===== src/rtl/sprite_dispatcher_if.sv =====
// sprite_dispatcher_if: sprite queue head plus per-channel renderer job bus
// master: dispatcher side (pops queue, drives channel jobs); slave: queue/renderer side
// q_*: queue head and pop pulse; ch_*: flattened per-channel job, control and status
interface sprite_dispatcher_if #(
  parameter int NUM_CH = 4,
  parameter int ID_W = 8,
  parameter int COORD_W = 16,
  parameter int SCALE_W = 8
);
  logic q_valid;
  logic q_dequeue;
  logic [ID_W-1:0] q_id;
  logic [COORD_W-1:0] q_x;
  logic [COORD_W-1:0] q_y;
  logic [SCALE_W-1:0] q_scale;
  logic [NUM_CH-1:0] ch_start;
  logic [NUM_CH-1:0] ch_abort;
  logic [NUM_CH-1:0] ch_busy;
  logic [NUM_CH*ID_W-1:0] ch_id;
  logic [NUM_CH*COORD_W-1:0] ch_x;
  logic [NUM_CH*COORD_W-1:0] ch_y;
  logic [NUM_CH*SCALE_W-1:0] ch_scale;
  logic [NUM_CH-1:0] ch_finished;
  modport master (
    input q_valid, q_id, q_x, q_y, q_scale, ch_finished,
    output q_dequeue, ch_start, ch_abort, ch_busy, ch_id, ch_x, ch_y, ch_scale
  );
  modport slave (
    output q_valid, q_id, q_x, q_y, q_scale, ch_finished,
    input q_dequeue, ch_start, ch_abort, ch_busy, ch_id, ch_x, ch_y, ch_scale
  );
endinterface


===== src/rtl/sprite_dispatcher.sv =====
// sprite_dispatcher: round-robin hand-off of queued sprite jobs to NUM_CH renderer channels
// clock, reset_n (async, active-low); frame_start flushes and arms; list_done marks end of list
// bus: queue pop + per-channel start/abort/busy/job registers; frame_done, jobs_issued status
module sprite_dispatcher #(
  parameter int NUM_CH = 4,
  parameter int ID_W = 8,
  parameter int COORD_W = 16,
  parameter int SCALE_W = 8,
  parameter int CNT_W = 16
) (
  input logic clock,
  input logic reset_n,
  input logic frame_start,
  input logic list_done,
  sprite_dispatcher_if.master bus,
  output logic frame_done,
  output logic [CNT_W-1:0] jobs_issued
);
  localparam int RR_W = $clog2(NUM_CH);
  typedef enum logic [1:0] {IDLE, RUN, DRAIN, DONE} state_t;
  state_t state;
  logic [RR_W-1:0] rr;
  logic [RR_W-1:0] idx;
  logic [RR_W-1:0] sel;
  logic found;
  logic dispatch;
  logic [NUM_CH-1:0] grant;
  // first free channel scanning upward from rr, wrapping at NUM_CH
  always_comb begin
    found = 1'b0;
    sel = '0;
    idx = '0;
    for (int i = 0; i < NUM_CH; i++) begin
      idx = RR_W'((int'(rr) + i) % NUM_CH);
      if (!found && !bus.ch_busy[idx]) begin
        found = 1'b1;
        sel = idx;
      end
    end
    // the queue head is stale while q_dequeue is high, hence the bubble
    dispatch = state == RUN && bus.q_valid && !bus.q_dequeue && found;
    grant = dispatch ? NUM_CH'(1) << sel : '0;
  end
  always_ff @(posedge clock or negedge reset_n) begin
    if (!reset_n) begin
      state <= IDLE;
      rr <= '0;
      bus.q_dequeue <= 1'b0;
      bus.ch_start <= '0;
      bus.ch_abort <= '0;
      bus.ch_busy <= '0;
      bus.ch_id <= '0;
      bus.ch_x <= '0;
      bus.ch_y <= '0;
      bus.ch_scale <= '0;
      frame_done <= 1'b0;
      jobs_issued <= '0;
    end else begin
      bus.q_dequeue <= 1'b0;
      bus.ch_start <= '0;
      bus.ch_abort <= '0;
      if (frame_start) begin
        bus.ch_abort <= bus.ch_busy;
        bus.ch_busy <= '0;
        frame_done <= 1'b0;
        jobs_issued <= '0;
        rr <= '0;
        state <= RUN;
      end else begin
        // release uses the registered busy, so a freed channel is reusable one edge later
        bus.ch_busy <= (bus.ch_busy & ~bus.ch_finished) | grant;
        bus.ch_start <= grant;
        if (dispatch) begin
          bus.q_dequeue <= 1'b1;
          bus.ch_id[sel*ID_W +: ID_W] <= bus.q_id;
          bus.ch_x[sel*COORD_W +: COORD_W] <= bus.q_x;
          bus.ch_y[sel*COORD_W +: COORD_W] <= bus.q_y;
          bus.ch_scale[sel*SCALE_W +: SCALE_W] <= bus.q_scale;
          rr <= RR_W'((int'(sel) + 1) % NUM_CH);
          jobs_issued <= jobs_issued + CNT_W'(jobs_issued != '1);
        end
        if (state == RUN && list_done && !bus.q_valid && !bus.q_dequeue) state <= DRAIN;
        if (state == DRAIN && bus.ch_busy == '0) begin
          state <= DONE;
          frame_done <= 1'b1;
        end
      end
    end
  end
endmodule


===== src/flat_wrapper.sv =====
// flat-port wrapper written by rule: the top's interface ports become plain ports
module sprite_dispatcher_flat 
#(
  parameter int NUM_CH = 4,
  parameter int ID_W = 8,
  parameter int COORD_W = 16,
  parameter int SCALE_W = 8,
  parameter int CNT_W = 16
)
  (clock, reset_n, frame_start, list_done, frame_done, jobs_issued, bus_q_valid, bus_q_id, bus_q_x, bus_q_y, bus_q_scale, bus_ch_finished, bus_q_dequeue, bus_ch_start, bus_ch_abort, bus_ch_busy, bus_ch_id, bus_ch_x, bus_ch_y, bus_ch_scale);
  sprite_dispatcher_if #(.NUM_CH(NUM_CH), .ID_W(ID_W), .COORD_W(COORD_W), .SCALE_W(SCALE_W)) bus_i ();
  input logic clock;
  input logic reset_n;
  input logic frame_start;
  input logic list_done;
  output logic frame_done;
  output logic [CNT_W-1:0] jobs_issued;
  input wire logic [$bits(bus_i.q_valid)-1:0] bus_q_valid;
  input wire logic [$bits(bus_i.q_id)-1:0] bus_q_id;
  input wire logic [$bits(bus_i.q_x)-1:0] bus_q_x;
  input wire logic [$bits(bus_i.q_y)-1:0] bus_q_y;
  input wire logic [$bits(bus_i.q_scale)-1:0] bus_q_scale;
  input wire logic [$bits(bus_i.ch_finished)-1:0] bus_ch_finished;
  output wire logic [$bits(bus_i.q_dequeue)-1:0] bus_q_dequeue;
  output wire logic [$bits(bus_i.ch_start)-1:0] bus_ch_start;
  output wire logic [$bits(bus_i.ch_abort)-1:0] bus_ch_abort;
  output wire logic [$bits(bus_i.ch_busy)-1:0] bus_ch_busy;
  output wire logic [$bits(bus_i.ch_id)-1:0] bus_ch_id;
  output wire logic [$bits(bus_i.ch_x)-1:0] bus_ch_x;
  output wire logic [$bits(bus_i.ch_y)-1:0] bus_ch_y;
  output wire logic [$bits(bus_i.ch_scale)-1:0] bus_ch_scale;
  assign bus_i.q_valid = bus_q_valid;
  assign bus_i.q_id = bus_q_id;
  assign bus_i.q_x = bus_q_x;
  assign bus_i.q_y = bus_q_y;
  assign bus_i.q_scale = bus_q_scale;
  assign bus_i.ch_finished = bus_ch_finished;
  assign bus_q_dequeue = bus_i.q_dequeue;
  assign bus_ch_start = bus_i.ch_start;
  assign bus_ch_abort = bus_i.ch_abort;
  assign bus_ch_busy = bus_i.ch_busy;
  assign bus_ch_id = bus_i.ch_id;
  assign bus_ch_x = bus_i.ch_x;
  assign bus_ch_y = bus_i.ch_y;
  assign bus_ch_scale = bus_i.ch_scale;
  sprite_dispatcher #(.NUM_CH(NUM_CH), .ID_W(ID_W), .COORD_W(COORD_W), .SCALE_W(SCALE_W), .CNT_W(CNT_W)) u_core (.clock(clock), .reset_n(reset_n), .frame_start(frame_start), .list_done(list_done), .bus(bus_i), .frame_done(frame_done), .jobs_issued(jobs_issued));
endmodule

===== config.mk =====
export PLATFORM = asap7
export DESIGN_NAME = sprite_dispatcher_flat
export DESIGN_NICKNAME = d
export VERILOG_FILES = /design/src/rtl/sprite_dispatcher_if.sv /design/src/rtl/sprite_dispatcher.sv /design/src/flat_wrapper.sv
export SDC_FILE = /design/constraint.sdc
export NUM_CORES = 1
export LEC_CHECK = 0
export BUFFER_PORTS_ARGS = -buffer_cell BUFx2_ASAP7_75t_R
export CORE_UTILIZATION = 55
export CORNER = BC
export CTS_BUF_LIST = BUFx16f_ASAP7_75t_R
export DETAILED_ROUTE_END_ITERATION = 10
export GPL_TIMING_DRIVEN = 0
export PLACE_DENSITY_LB_ADDON = 0.12
export SLEW_MARGIN = 40
export SYNTH_ARGS = -nofsm -noshare
export SYNTH_HDL_FRONTEND = slang
export SYNTH_SLANG_ARGS = --single-unit

===== constraint.sdc =====
# times in ps, capacitances in fF
create_clock -name clock -period 270 [get_ports clock]
set_input_delay 40.5 -clock clock [delete_from_list [all_inputs] [get_ports clock]]
set_output_delay 40.5 -clock clock [all_outputs]
set_load 1 [all_outputs]

==> results of run 1 <==
-- metal layers --
metal  wire length, um  GRT usage, %  vias up
M7                   0             0        -
M6                   0             0        0
M5                 143          2.87        0
M4                 495          3.46      173
M3                1740          25.2      969
M2                1300          31.2     6116
M1                   -             -     4066
-- cell usage after synthesis (all sizes together) (2+ instances only) --
cell type / count / area, um2
AOI221: 2 / 0.408
XNOR2: 3 / 0.481
NOR2: 6 / 0.525
AOI21: 95 / 11.1
OA211: 11 / 1.28
OR2: 5 / 0.437
AO21: 198 / 17.9
AO32: 4 / 0.467
AND3: 102 / 8.92
AO221: 2 / 0.292
AND2: 9 / 0.846
AND4: 6 / 0.612
AND5: 2 / 0.408
OR3: 7 / 0.612
NAND2: 5 / 0.612
DFFASRHQN: 226 / 85.7
OA21: 7 / 0.714
OR4: 5 / 0.510
INV: 234 / 10.2
OAI21: 10 / 1.17
BUF: 74 / 7.32
-- stage by stage --
| step | cells | setup slack (ps) | utilization (%) | hold WS [ps] |
|---|---|---|---|---|
| 5_1_grt | 1667 | 5.78 | 70.0 | 0.737 |
| 3_3_place_gp | 1642 | -59.6 | 67.9 | 47.6 |
| 2_1_floorplan | 1243 | 35.8 | - | 23.6 |
| 6_report | 1667 | 12.2 | 70.0 | 0.0906 |
| 4_1_cts | 1667 | 13.7 | 70.0 | 0.623 |
| 3_5_place_dp | 1645 | 17.1 | 68.3 | 44.0 |
-- worst min-delay path by stage --
stage | depth (start not counted) | start | to | slack, ps
2_1_floorplan | 0 | reset_n | u_core.bus.ch_abort[0] | 24
3_3_place_gp | 2 | u_core.bus.ch_id[13] | u_core.bus.ch_id[13] | 48
3_5_place_dp | 1 | reset_n | u_core.bus.ch_id[9] | 44
4_1_cts | 2 | bus_q_x[9] | u_core.bus.ch_x[9] | 0.6
5_1_grt | 2 | bus_q_x[9] | u_core.bus.ch_x[9] | 0.7
6_report | 2 | bus_q_x[9] | u_core.bus.ch_x[9] | 0.09
-- area by class of cell --
type	count	share of cell area, %
Tie cell	226	5.19
Inverter	234	5.38
Sequential cell	226	45.0
Tap cell	122	1.87
Multi-Input combinational cell	483	25.1
Clock buffer	13	2.19
Clock inverter	8	0.252
Buffer	74	3.84
Timing Repair Buffer	281	11.2
-- repair_timing --
action	4_1_cts	5_1_grt
resized for setup	0	0
hold buffers	1	0
hold endpoints to repair	49	0
-- critical path, cell delays in order (launching register included) --
cell and delay [ps]:
DFFASRHQNx1 41, BUFx3 20, OR4x1 33, AND5x2 28, OA211x2 29, BUFx6f 18
NAND2x2 13, BUFx6f 17, BUFx6f 16, AO21x2 18
-- sequential cells by signal (all words and copies together) (netlist names) --
signal / count
u_core.bus.q_dequeue: 1
u_core.bus.ch_abort: 4
u_core.jobs_issued: 16
u_core.frame_done: 1
u_core.state: 2
u_core.bus.ch_scale: 32
u_core.rr: 2
u_core.bus.ch_x: 64
u_core.bus.ch_busy: 4
u_core.bus.ch_y: 64
u_core.bus.ch_start: 4
u_core.bus.ch_id: 32
-- power by group through the flow --
stage | registers (uW) | clock network [uW] | logic (uW)
after floorplan | 1840 | 0 | 929
after global placement | 1880 | 0 | 1520
after detailed placement | 1870 | 0 | 1540
after CTS | 1850 | 893 | 1540
after global routing | 1860 | 925 | 1620
final | 1840 | 894 | 1540
-- cell families (layout without fill, tap and decap cells) --
group | after synthesis | after routing | synth area share, %
other | 1 | 226 | 0.0289
xor gates and xnor gates | 3 | 3 | 0.318
AOI/OAI and AO/OA | 331 | 331 | 22.3
DFF | 226 | 226 | 56.7
and+or+nand+nor | 149 | 149 | 9.10
buffers and inverters | 308 | 610 | 11.6
-- placed cells by master (no fill, tap or decap), drive strengths merged, types with 2 or more instances in the layout --
cell type	netlist	final
OAI21	10	10
AOI21	95	95
OR3	7	7
AND3	102	102
DFFASRHQN	226	226
NOR2	6	6
OR2	5	5
OR4	5	5
NAND2	5	5
BUF	74	368
OA21	7	7
AND4	6	6
XNOR2	3	3
INV	234	242
AND5	2	2
AO221	2	2
OA211	11	11
AO21	198	198
AOI221	2	2
AND2	9	9
AO32	4	4
TIEHI	1	226
==> results.ini, run 1 <==
[cts]
cts.clk_slew.worst_paths_ps=16
clock_sinks=226
clock_latency_ps=54
cts_made_buffers=13
cts_root_buf=BUFx16f
cts_tree=done
post-cts-setup-buffer-count=0
clockBufferDepth=3
htreeDepth=1

[timing]
fin_crit_ps=258
fmax_ghz=3.88
fin_worst_skew_ps=6.74
worst_slew_pin_slew_ps=150
setup_viol=0
period_share_pct=95.5
slew_headroom_pct=53.1
finalHoldViolCount=0
tns_ps=0
grt_setup_unrepaired=false
slew_viol_final=0

[layout]
drive_gt1_share_pct=29.5
antenna-diode-count=0
fillCellCount=1474
regArea_um2=85.7
multi_input_area_um2=47.9
fin_nets=1596
design_area_um2=191
area_growth_pct=26.0

[drt]
dr_total_vias=11300
drc_errors=0
vias_per_cell=6.79
dr.first_iter.drc_count=284
wl_per_cell_um=2.21
routed_wl_um=3680
antenna_left=0
drt-pass1-iter-count=4

[worst_setup_path]
start_kind=flip-flop
crit_path_max_fanout=10
crit_start=u_core.bus.ch_busy[3]
endpoint=u_core.bus.ch_x[23]
end_kind=flip-flop
cp.arrival_ps=297
critPathKind=flip-flop to flip-flop
reg2reg_from=u_core.bus.ch_busy[3]
reg2reg_to=u_core.bus.ch_x[23]
timing.reg2reg.worst_path_depth=9
rrSetupSlack_ps=12
critPathRequiredTime_ps=309

[yosys]
netlist_instances=1018
synth_seq_cells=226
synth_area_um2=151
ys_types=35
yosys_warnings=1
async_flop_share_pct=100
avgSynthCellArea_um2=0.149
synth_ff_type=DFFASRHQNx1
yosysSeqAreaShare_pct=56.7

[placed_design]
placed_area_um2=186
place.gp.congestion=0.562
port_buffers=277
dpl.hpwl_um=2770

[grt]
gr-total-overflow=0
grt_max_degree=72
grt_usage_pct=12.7
grt_pass1_vias=10400
grt_pass1_wl_um=5630

[floorplan]
initial_utilization_pct=55.6
die_h_um=18.6
dieArea_um2=345
die_x_um=18.6
num_rows=61
core_um2=272
num_io_pins=279

[pwr]
power_frac_comb_pct=35.9
power.leakage_uw=0.0920
power_switching_uw=1410
p_int_uw=2870
p_clk_share_pct=20.9
swShare_pct=33.0
powerDensity_nw_per_um2=22400
design_power_total_uw=4270
max-vdd-ir-drop_uv=15400
pwr-share-seq_pct=43.2

[status]
status=complete, no violations

[hold_path]
holdCritPathClass=primary input to flip-flop

[flow_run]
drv_cap=0

(Power assumes the default switching activity.)
==> inputs of run 2 (changes only) <==
Settings changed: ABC_AREA set to 1.
==> results.ini, run 2 <==
[grt]
grt_pass1_vias=12600  ; +21%
grt_pass1_wl_um=7000  ; +24%
grt_usage_pct=12.8  ; +0.076 points
grt_max_degree=76  ; +5.6%
gr-total-overflow=0  ; unchanged

[drt]
vias_per_cell=6.84  ; +0.72%
dr.first_iter.drc_count=210  ; -26%
routed_wl_um=4670  ; +27%
dr_total_vias=13700  ; +21%
wl_per_cell_um=2.32  ; +5.3%
wl_m4_um=546  ; +10%
drc_errors=0  ; unchanged
drt-pass1-iter-count=4  ; unchanged
route.m3.wl_um=2300  ; +32%
wl_m2_um=1660  ; +28%
antenna_left=0  ; unchanged

[worst_setup_path]
reg2reg_from=u_core.rr[0]
rrSetupSlack_ps=-11  ; -23 ps
cp.arrival_ps=320  ; +24 ps
start_kind=flip-flop
timing.reg2reg.worst_path_depth=13  ; +4
end_kind=flip-flop
path_cells=BUFx6f > XNOR2x2 > OAI21x1 > NAND2x1 > BUFx3 > AOI21x1 > AOI21x1 > BUFx6f > BUFx6f > NOR2x2 > BUFx6f > AOI21x1 > NOR2x1
cp_top_family=buffers and inverters
reg2reg_to=u_core.bus.ch_y[46]
critPathBufInv=5  ; +1
critPathKind=flip-flop to flip-flop
critPathSlowestCell=DFFASRHQNx1
crit_path_max_fanout=10  ; unchanged
cp_slowest_stage_delay_ps=46  ; +5 ps
cp_common_cell=BUFx6f
critPathRequiredTime_ps=309  ; about the same

[floorplan]
core_um2=349  ; +28%
initial_utilization_pct=55.5  ; about the same
die_h_um=20.8  ; +12%
dieArea_um2=432  ; +25%
num_rows=69  ; +13%
num_io_pins=279  ; unchanged
die_x_um=20.8  ; +12%

[pwr]
power.leakage_uw=0.127  ; +38%
power_frac_comb_pct=65.5  ; +30 points
pwr-share-seq_pct=23.4  ; -20 points
max-vdd-ir-drop_uv=14300  ; -7.3%
powerDensity_nw_per_um2=36000  ; +60%
p_clk_share_pct=11.2  ; -9.7 points
power_switching_uw=4160  ; +200%
swShare_pct=46.8  ; +14 points
p_int_uw=4720  ; +65%
design_power_total_uw=8880  ; +110%

[yosys]
synth_top_cell_by_area=DFFASRHQNx1
yosys.area_share.simple_pct=29.2  ; +20 points
ys_top_cells_by_count=246 x INVx1, 226 x DFFASRHQNx1, 165 x NAND2x1, 159 x OAI21x1, 149 x NAND3x1
ys_types=35  ; unchanged
synth.most_common_cell=INVx1
synth_comb_area_leader=simple AND/OR/NAND/NOR gates
netlist_instances=1335  ; +31%
yosysSeqAreaShare_pct=44.2  ; -12 points
synth_ff_type=DFFASRHQNx1
synth_seq_cells=226  ; unchanged
avgSynthCellArea_um2=0.145  ; -2.2%
yosys_warnings=1  ; unchanged
yosys.area_share.xor_xnor_pct=0.504  ; +0.19 points
netlist.area_leader.share_pct=44.2  ; -12 points
synthAdderAreaFrac_pct=0  ; unchanged
synth_area_um2=194  ; +28%
async_flop_share_pct=100  ; unchanged
synth_compound_area_share_pct=14.7  ; -7.6 points
synth_area_leaders=DFFASRHQNx1 44%, NAND3x1 12%, OAI21x1 9.6%

[layout]
final_common_cell=BUFx2
fillCellCount=1843  ; +25%
antenna-diode-count=0  ; unchanged
largestRegisters=u_core.bus.ch_x: 64 flops, u_core.bus.ch_y: 64 flops
design_area_um2=247  ; +30%
fin_nets=1921  ; +20%
drive_gt1_share_pct=26.5  ; -3.0 points
final_cell_mix=286 x BUFx2, 244 x INVx1, 226 x DFFASRHQNx1, 226 x TIEHIx1
area_growth_pct=27.3

[cts]
htreeDepth=1  ; unchanged
cts_made_buffers=14  ; +1
cts_root_buf=BUFx16f
clock_latency_ps=55  ; about the same
clockBufferDepth=3  ; unchanged
cts_tree=done
clock_sinks=226  ; unchanged
cts.clk_slew.worst_paths_ps=13  ; -3 ps

[placed_design]
place_ws_ps=-33.1  ; -50.2 ps
port_buffers=229  ; -17%
dpl.hpwl_um=3440  ; +24%
placed_area_um2=226  ; +21%
place.gp.congestion=0.571  ; +1.6%

[timing]
fin_hold_ws_ps=2.71  ; +2.62 ps
slew_headroom_pct=45.0  ; -8.1 points
fin_ws_ps=-11.1  ; -23.3 ps
tns_ps=-1057  ; -1057 ps
worst_slew_pin_slew_ps=176  ; +25.9 ps
fmax_ghz=3.56  ; -8.3%
period_share_pct=104  ; +8.6 points
setup_viol=188  ; +188
finalHoldViolCount=0  ; unchanged
slew_viol_final=0  ; unchanged
grt_setup_unrepaired=true
fin_crit_ps=281  ; +23.3 ps
fin_worst_skew_ps=6.06  ; -0.681 ps

[status]
violations=setup timing
status=complete, but fails checks

[hold_path]
hold_path_depth=2  ; unchanged
hold_path_end=u_core.state[1]
holdCritPathClass=primary input to flip-flop
hold_start=frame_start

[flow_run]
drv_cap=0  ; unchanged

[run 2: cell count changes after synthesis, sizes merged, moves of 15 or more]
cell | before | now
BUF | 74 | 137
NAND3 | 0 | 149
AOI21 | 95 | 64
NOR3 | 1 | 51
NAND2 | 5 | 170
INV | 234 | 249
AND3 | 102 | 7
NOR2 | 6 | 82
AO21 | 198 | 7
OAI21 | 10 | 159
[run 2: layout make-up]
cell class | count | area (um2) | area share (%)
inverter | 249 | 11.1 | 4.50
tie | 226 | 9.89 | 4.00
multi-input combinational | 722 | 87.9 | 35.6
timing repair buffer | 288 | 25.4 | 10.3
sequential | 226 | 85.7 | 34.7
clock inverter | 7 | 0.525 | 0.213
tap | 138 | 4.02 | 1.63
buffer | 137 | 17.6 | 7.13
clock buffer | 15 | 4.81 | 1.95
[run 2: power groups by stage]
stage	Clock (uW)	Combinational [uW]	Sequential, uW
finish	992	5810	2070
CTS	993	5640	2080
global route	1030	6030	2100
detailed placement	0	4720	2110
global placement	0	4680	2110
floorplan	0	3590	2090
[run 2: through the flow]
stage / std cells / utilization, %
after floorplan: 1560 / -
after global placement: 1927 / 64.3
after detailed placement: 1930 / 64.6
after CTS: 1990 / 69.1
after global routing: 2008 / 70.7
final: 2008 / 70.7
[run 2: repair_timing]
item,CTS,global route
hold endpoints to repair,43,1
hold buffers,4,1
pin swaps,33,41
cloned,6,6
endpoints found under the setup margin,202,203
resized for setup,165,72
setup buffers,28,11
[run 2: cell families after synthesis]
logic type | count (synthesis)
compound gates | 244
xor+xnor | 6
buf+inv | 386
flops | 226
other cells | 1
simple gates | 472
[run 2: worst max path at each step]
| stage | startpoint | to | slack, ps | cells past startpoint |
|---|---|---|---|---|
| 2_1_floorplan | u_core.rr[0] | u_core.bus.ch_x[10] | 0.05 | 13 |
| 6_report | u_core.rr[0] | u_core.bus.ch_y[46] | -11 | 13 |
| 3_5_place_dp | u_core.rr[0] | u_core.bus.ch_y[60] | -33 | 13 |
| 4_1_cts | u_core.rr[0] | u_core.bus.ch_x[18] | -7 | 14 |
| 3_3_place_gp | reset_n | u_core.bus.ch_id[1] | -76 | 1 |
| 5_1_grt | u_core.rr[0] | u_core.bus.ch_id[16] | -21 | 14 |
[run 2: per-layer routing]
layer  vias to the layer above  global-route usage, %  share of wire (%)
M7                           -                      0                  0
M6                           0                      0                  0
M5                           0                   2.60                3.5
M4                         168                   4.05                 12
M3                         916                   26.0                 49
M2                        7730                   29.9                 36
M1                        4925                      -                  -
[run 2: worst reg2reg max path: cells and delay by family (launching register included)]
kind | cells | stage delay [ps]
buffers and inverters | 5 | 92
and+or+nand+nor | 3 | 38
DFF | 1 | 46
xor gates and xnor gates | 1 | 34
AOI/OAI and AO/OA | 4 | 57
==> inputs of run 3 (changes only) <==
Settings changed: BUFFER_PORTS_ARGS -buffer_cell BUFx2_ASAP7_75t_R to unset, DONT_BUFFER_PORTS set to 1.
Clock period 270 ps to 240 ps, I/O delays scaled along.
==> results.ini, run 3 (synthesis results as in run 2) <==
[status]
status=complete, but fails checks
violations=setup timing

[grt]
grt_max_degree=227  ; +200%
grt_usage_pct=12.7  ; about the same
gr-total-overflow=0  ; unchanged
grt_pass1_wl_um=6920  ; -1.2%
grt_pass1_vias=11700  ; -6.6%

[drt]
wl_per_cell_um=2.61  ; +12%
drt-pass1-iter-count=4  ; unchanged
routed_wl_um=4830  ; +3.4%
dr_total_vias=13300  ; -3.5%
drc_errors=0  ; unchanged
antenna_left=0  ; unchanged
dr.first_iter.drc_count=225  ; +7.1%
vias_per_cell=7.17  ; +4.8%

[timing]
slew_headroom_pct=46.5  ; +1.5 points
slew_viol_final=0  ; unchanged
worst_slew_pin_slew_ps=171  ; -4.81 ps
fin_ws_ps=-43.8  ; -32.7 ps
fmax_ghz=3.52  ; -0.94%
finalHoldViolCount=0  ; unchanged
setup_viol=215  ; +14%
grt_setup_unrepaired=true
period_share_pct=118  ; +14 points
fin_crit_ps=284  ; +2.67 ps
fin_hold_ws_ps=2.73  ; +0.0207 ps
fin_worst_skew_ps=5.19  ; -0.864 ps
tns_ps=-7831  ; -6773 ps

[worst_setup_path]
end_kind=flip-flop
cp.arrival_ps=321  ; about the same
timing.reg2reg.worst_path_depth=13  ; unchanged
critPathRequiredTime_ps=277  ; -32 ps
rrSetupSlack_ps=-44  ; -33 ps
crit_path_max_fanout=6  ; -4
start_kind=flip-flop
critPathKind=flip-flop to flip-flop

[placed_design]
place.gp.congestion=0.578  ; +1.2%
place_ws_ps=-55.0  ; -21.9 ps
dpl.hpwl_um=3240  ; -5.8%
port_buffers=0  ; -100%
dp_cells=1698  ; -12%

[hold_path]
holdCritPathClass=primary input to flip-flop
hold_path_depth=4  ; +2

[floorplan]
num_io_pins=279  ; unchanged
die_x_um=20.8  ; unchanged
num_rows=69  ; unchanged
initial_utilization_pct=55.5  ; unchanged
core_um2=349  ; unchanged
die_h_um=20.8  ; unchanged
dieArea_um2=432  ; unchanged

[cts]
cts_tree=done
clock_latency_ps=54  ; about the same
cts.clk_slew.worst_paths_ps=15  ; about the same
cts_made_buffers=14  ; unchanged
clock_sinks=226  ; unchanged
htreeDepth=1  ; unchanged
clockBufferDepth=3  ; unchanged
cts_root_buf=BUFx16f

[layout]
final_cell_mix=244 x INVx1, 226 x DFFASRHQNx1, 226 x TIEHIx1
area_growth_pct=26.9
fillCellCount=1727  ; -6.3%
antenna-diode-count=0  ; unchanged
fin_cells=1848  ; -8.0%
drive_gt1_share_pct=21.8  ; -4.7 points
final_common_cell=INVx1
fin_nets=1760  ; -8.4%
largestRegisters=u_core.bus.ch_x: 64 flops, u_core.bus.ch_y: 64 flops

[pwr]
design_power_total_uw=10600  ; +19%
powerDensity_nw_per_um2=42900  ; +19%
power.leakage_uw=0.133  ; +4.4%
max-vdd-ir-drop_uv=19000  ; +33%

[flow_run]
drv_cap=0  ; unchanged

## run 3: area by class of cell
| type | instances | area [um2] | share of cell area, % |
|---|---|---|---|
| multi-input cells | 722 | 92.8 | 37.7 |
| flip-flops and latches | 226 | 85.7 | 34.8 |
| plain buffers | 131 | 18.7 | 7.61 |
| repair buffers | 133 | 18.6 | 7.56 |
| inverters | 249 | 11.1 | 4.51 |
| tie cells | 226 | 9.89 | 4.02 |
| clock buffers | 15 | 4.81 | 1.95 |
| well taps | 138 | 4.02 | 1.63 |
| clock inverters | 8 | 0.481 | 0.195 |
## run 3: repair_timing
action | in CTS | in global routing
cloned | 15 | 18
hold buffers | 9 | 2
setup buffers | 47 | 42
pin swaps | 28 | 74
hold endpoints to repair | 233 | 23
setup endpoints to repair | 214 | 216
## run 3: worst paths after layout
kind                                        start                endpoint
setup / recovery                     u_core.rr[0]     u_core.bus.ch_y[23]
hold / removal                        bus_q_valid         u_core.state[1]
setup reg to reg                     u_core.rr[0]     u_core.bus.ch_y[23]
hold reg to reg            u_core.jobs_issued[13]  u_core.jobs_issued[13]
max in group asynchronous                 reset_n    u_core.bus.ch_id[27]
min in group asynchronous                 reset_n   u_core.jobs_issued[9]
## run 3: worst max-delay path, cell delays in order (launching register included)
cell and delay (ps):
DFFASRHQNx1 46, BUFx3 22, XOR2x1 22, OAI21x1 16
NAND2x2 16, NOR2x2 14, NAND3x1 19, NAND2x2 16
BUFx3 20, NOR2x2 12, BUFx6f 21, BUFx12f 16
NAND3x1 8, NAND2x1 9
## run 3: per-layer routing
layer / track usage [%] / vias up / wire, um
M1: - / 4570 / -
M2: 29.2 / 7512 / 1630
M3: 25.9 / 991 / 2370
M4: 5.03 / 180 / 640
M5: 2.40 / 0 / 184
M6: 0 / 0 / 0
M7: 0 / - / 0
## run 3: report_power, final
part | internal, uW | switching [uW]
Combinational | 2910 | 4220
Clock | 583 | 521
Sequential | 2150 | 180
## run 3: per-stage QoR
stage,util [%],area (um2)
after global routing,70.5,246
after CTS,65.6,229
final,70.5,246
after global placement,60.1,210
after floorplan,-,206
after detailed placement,60.1,210
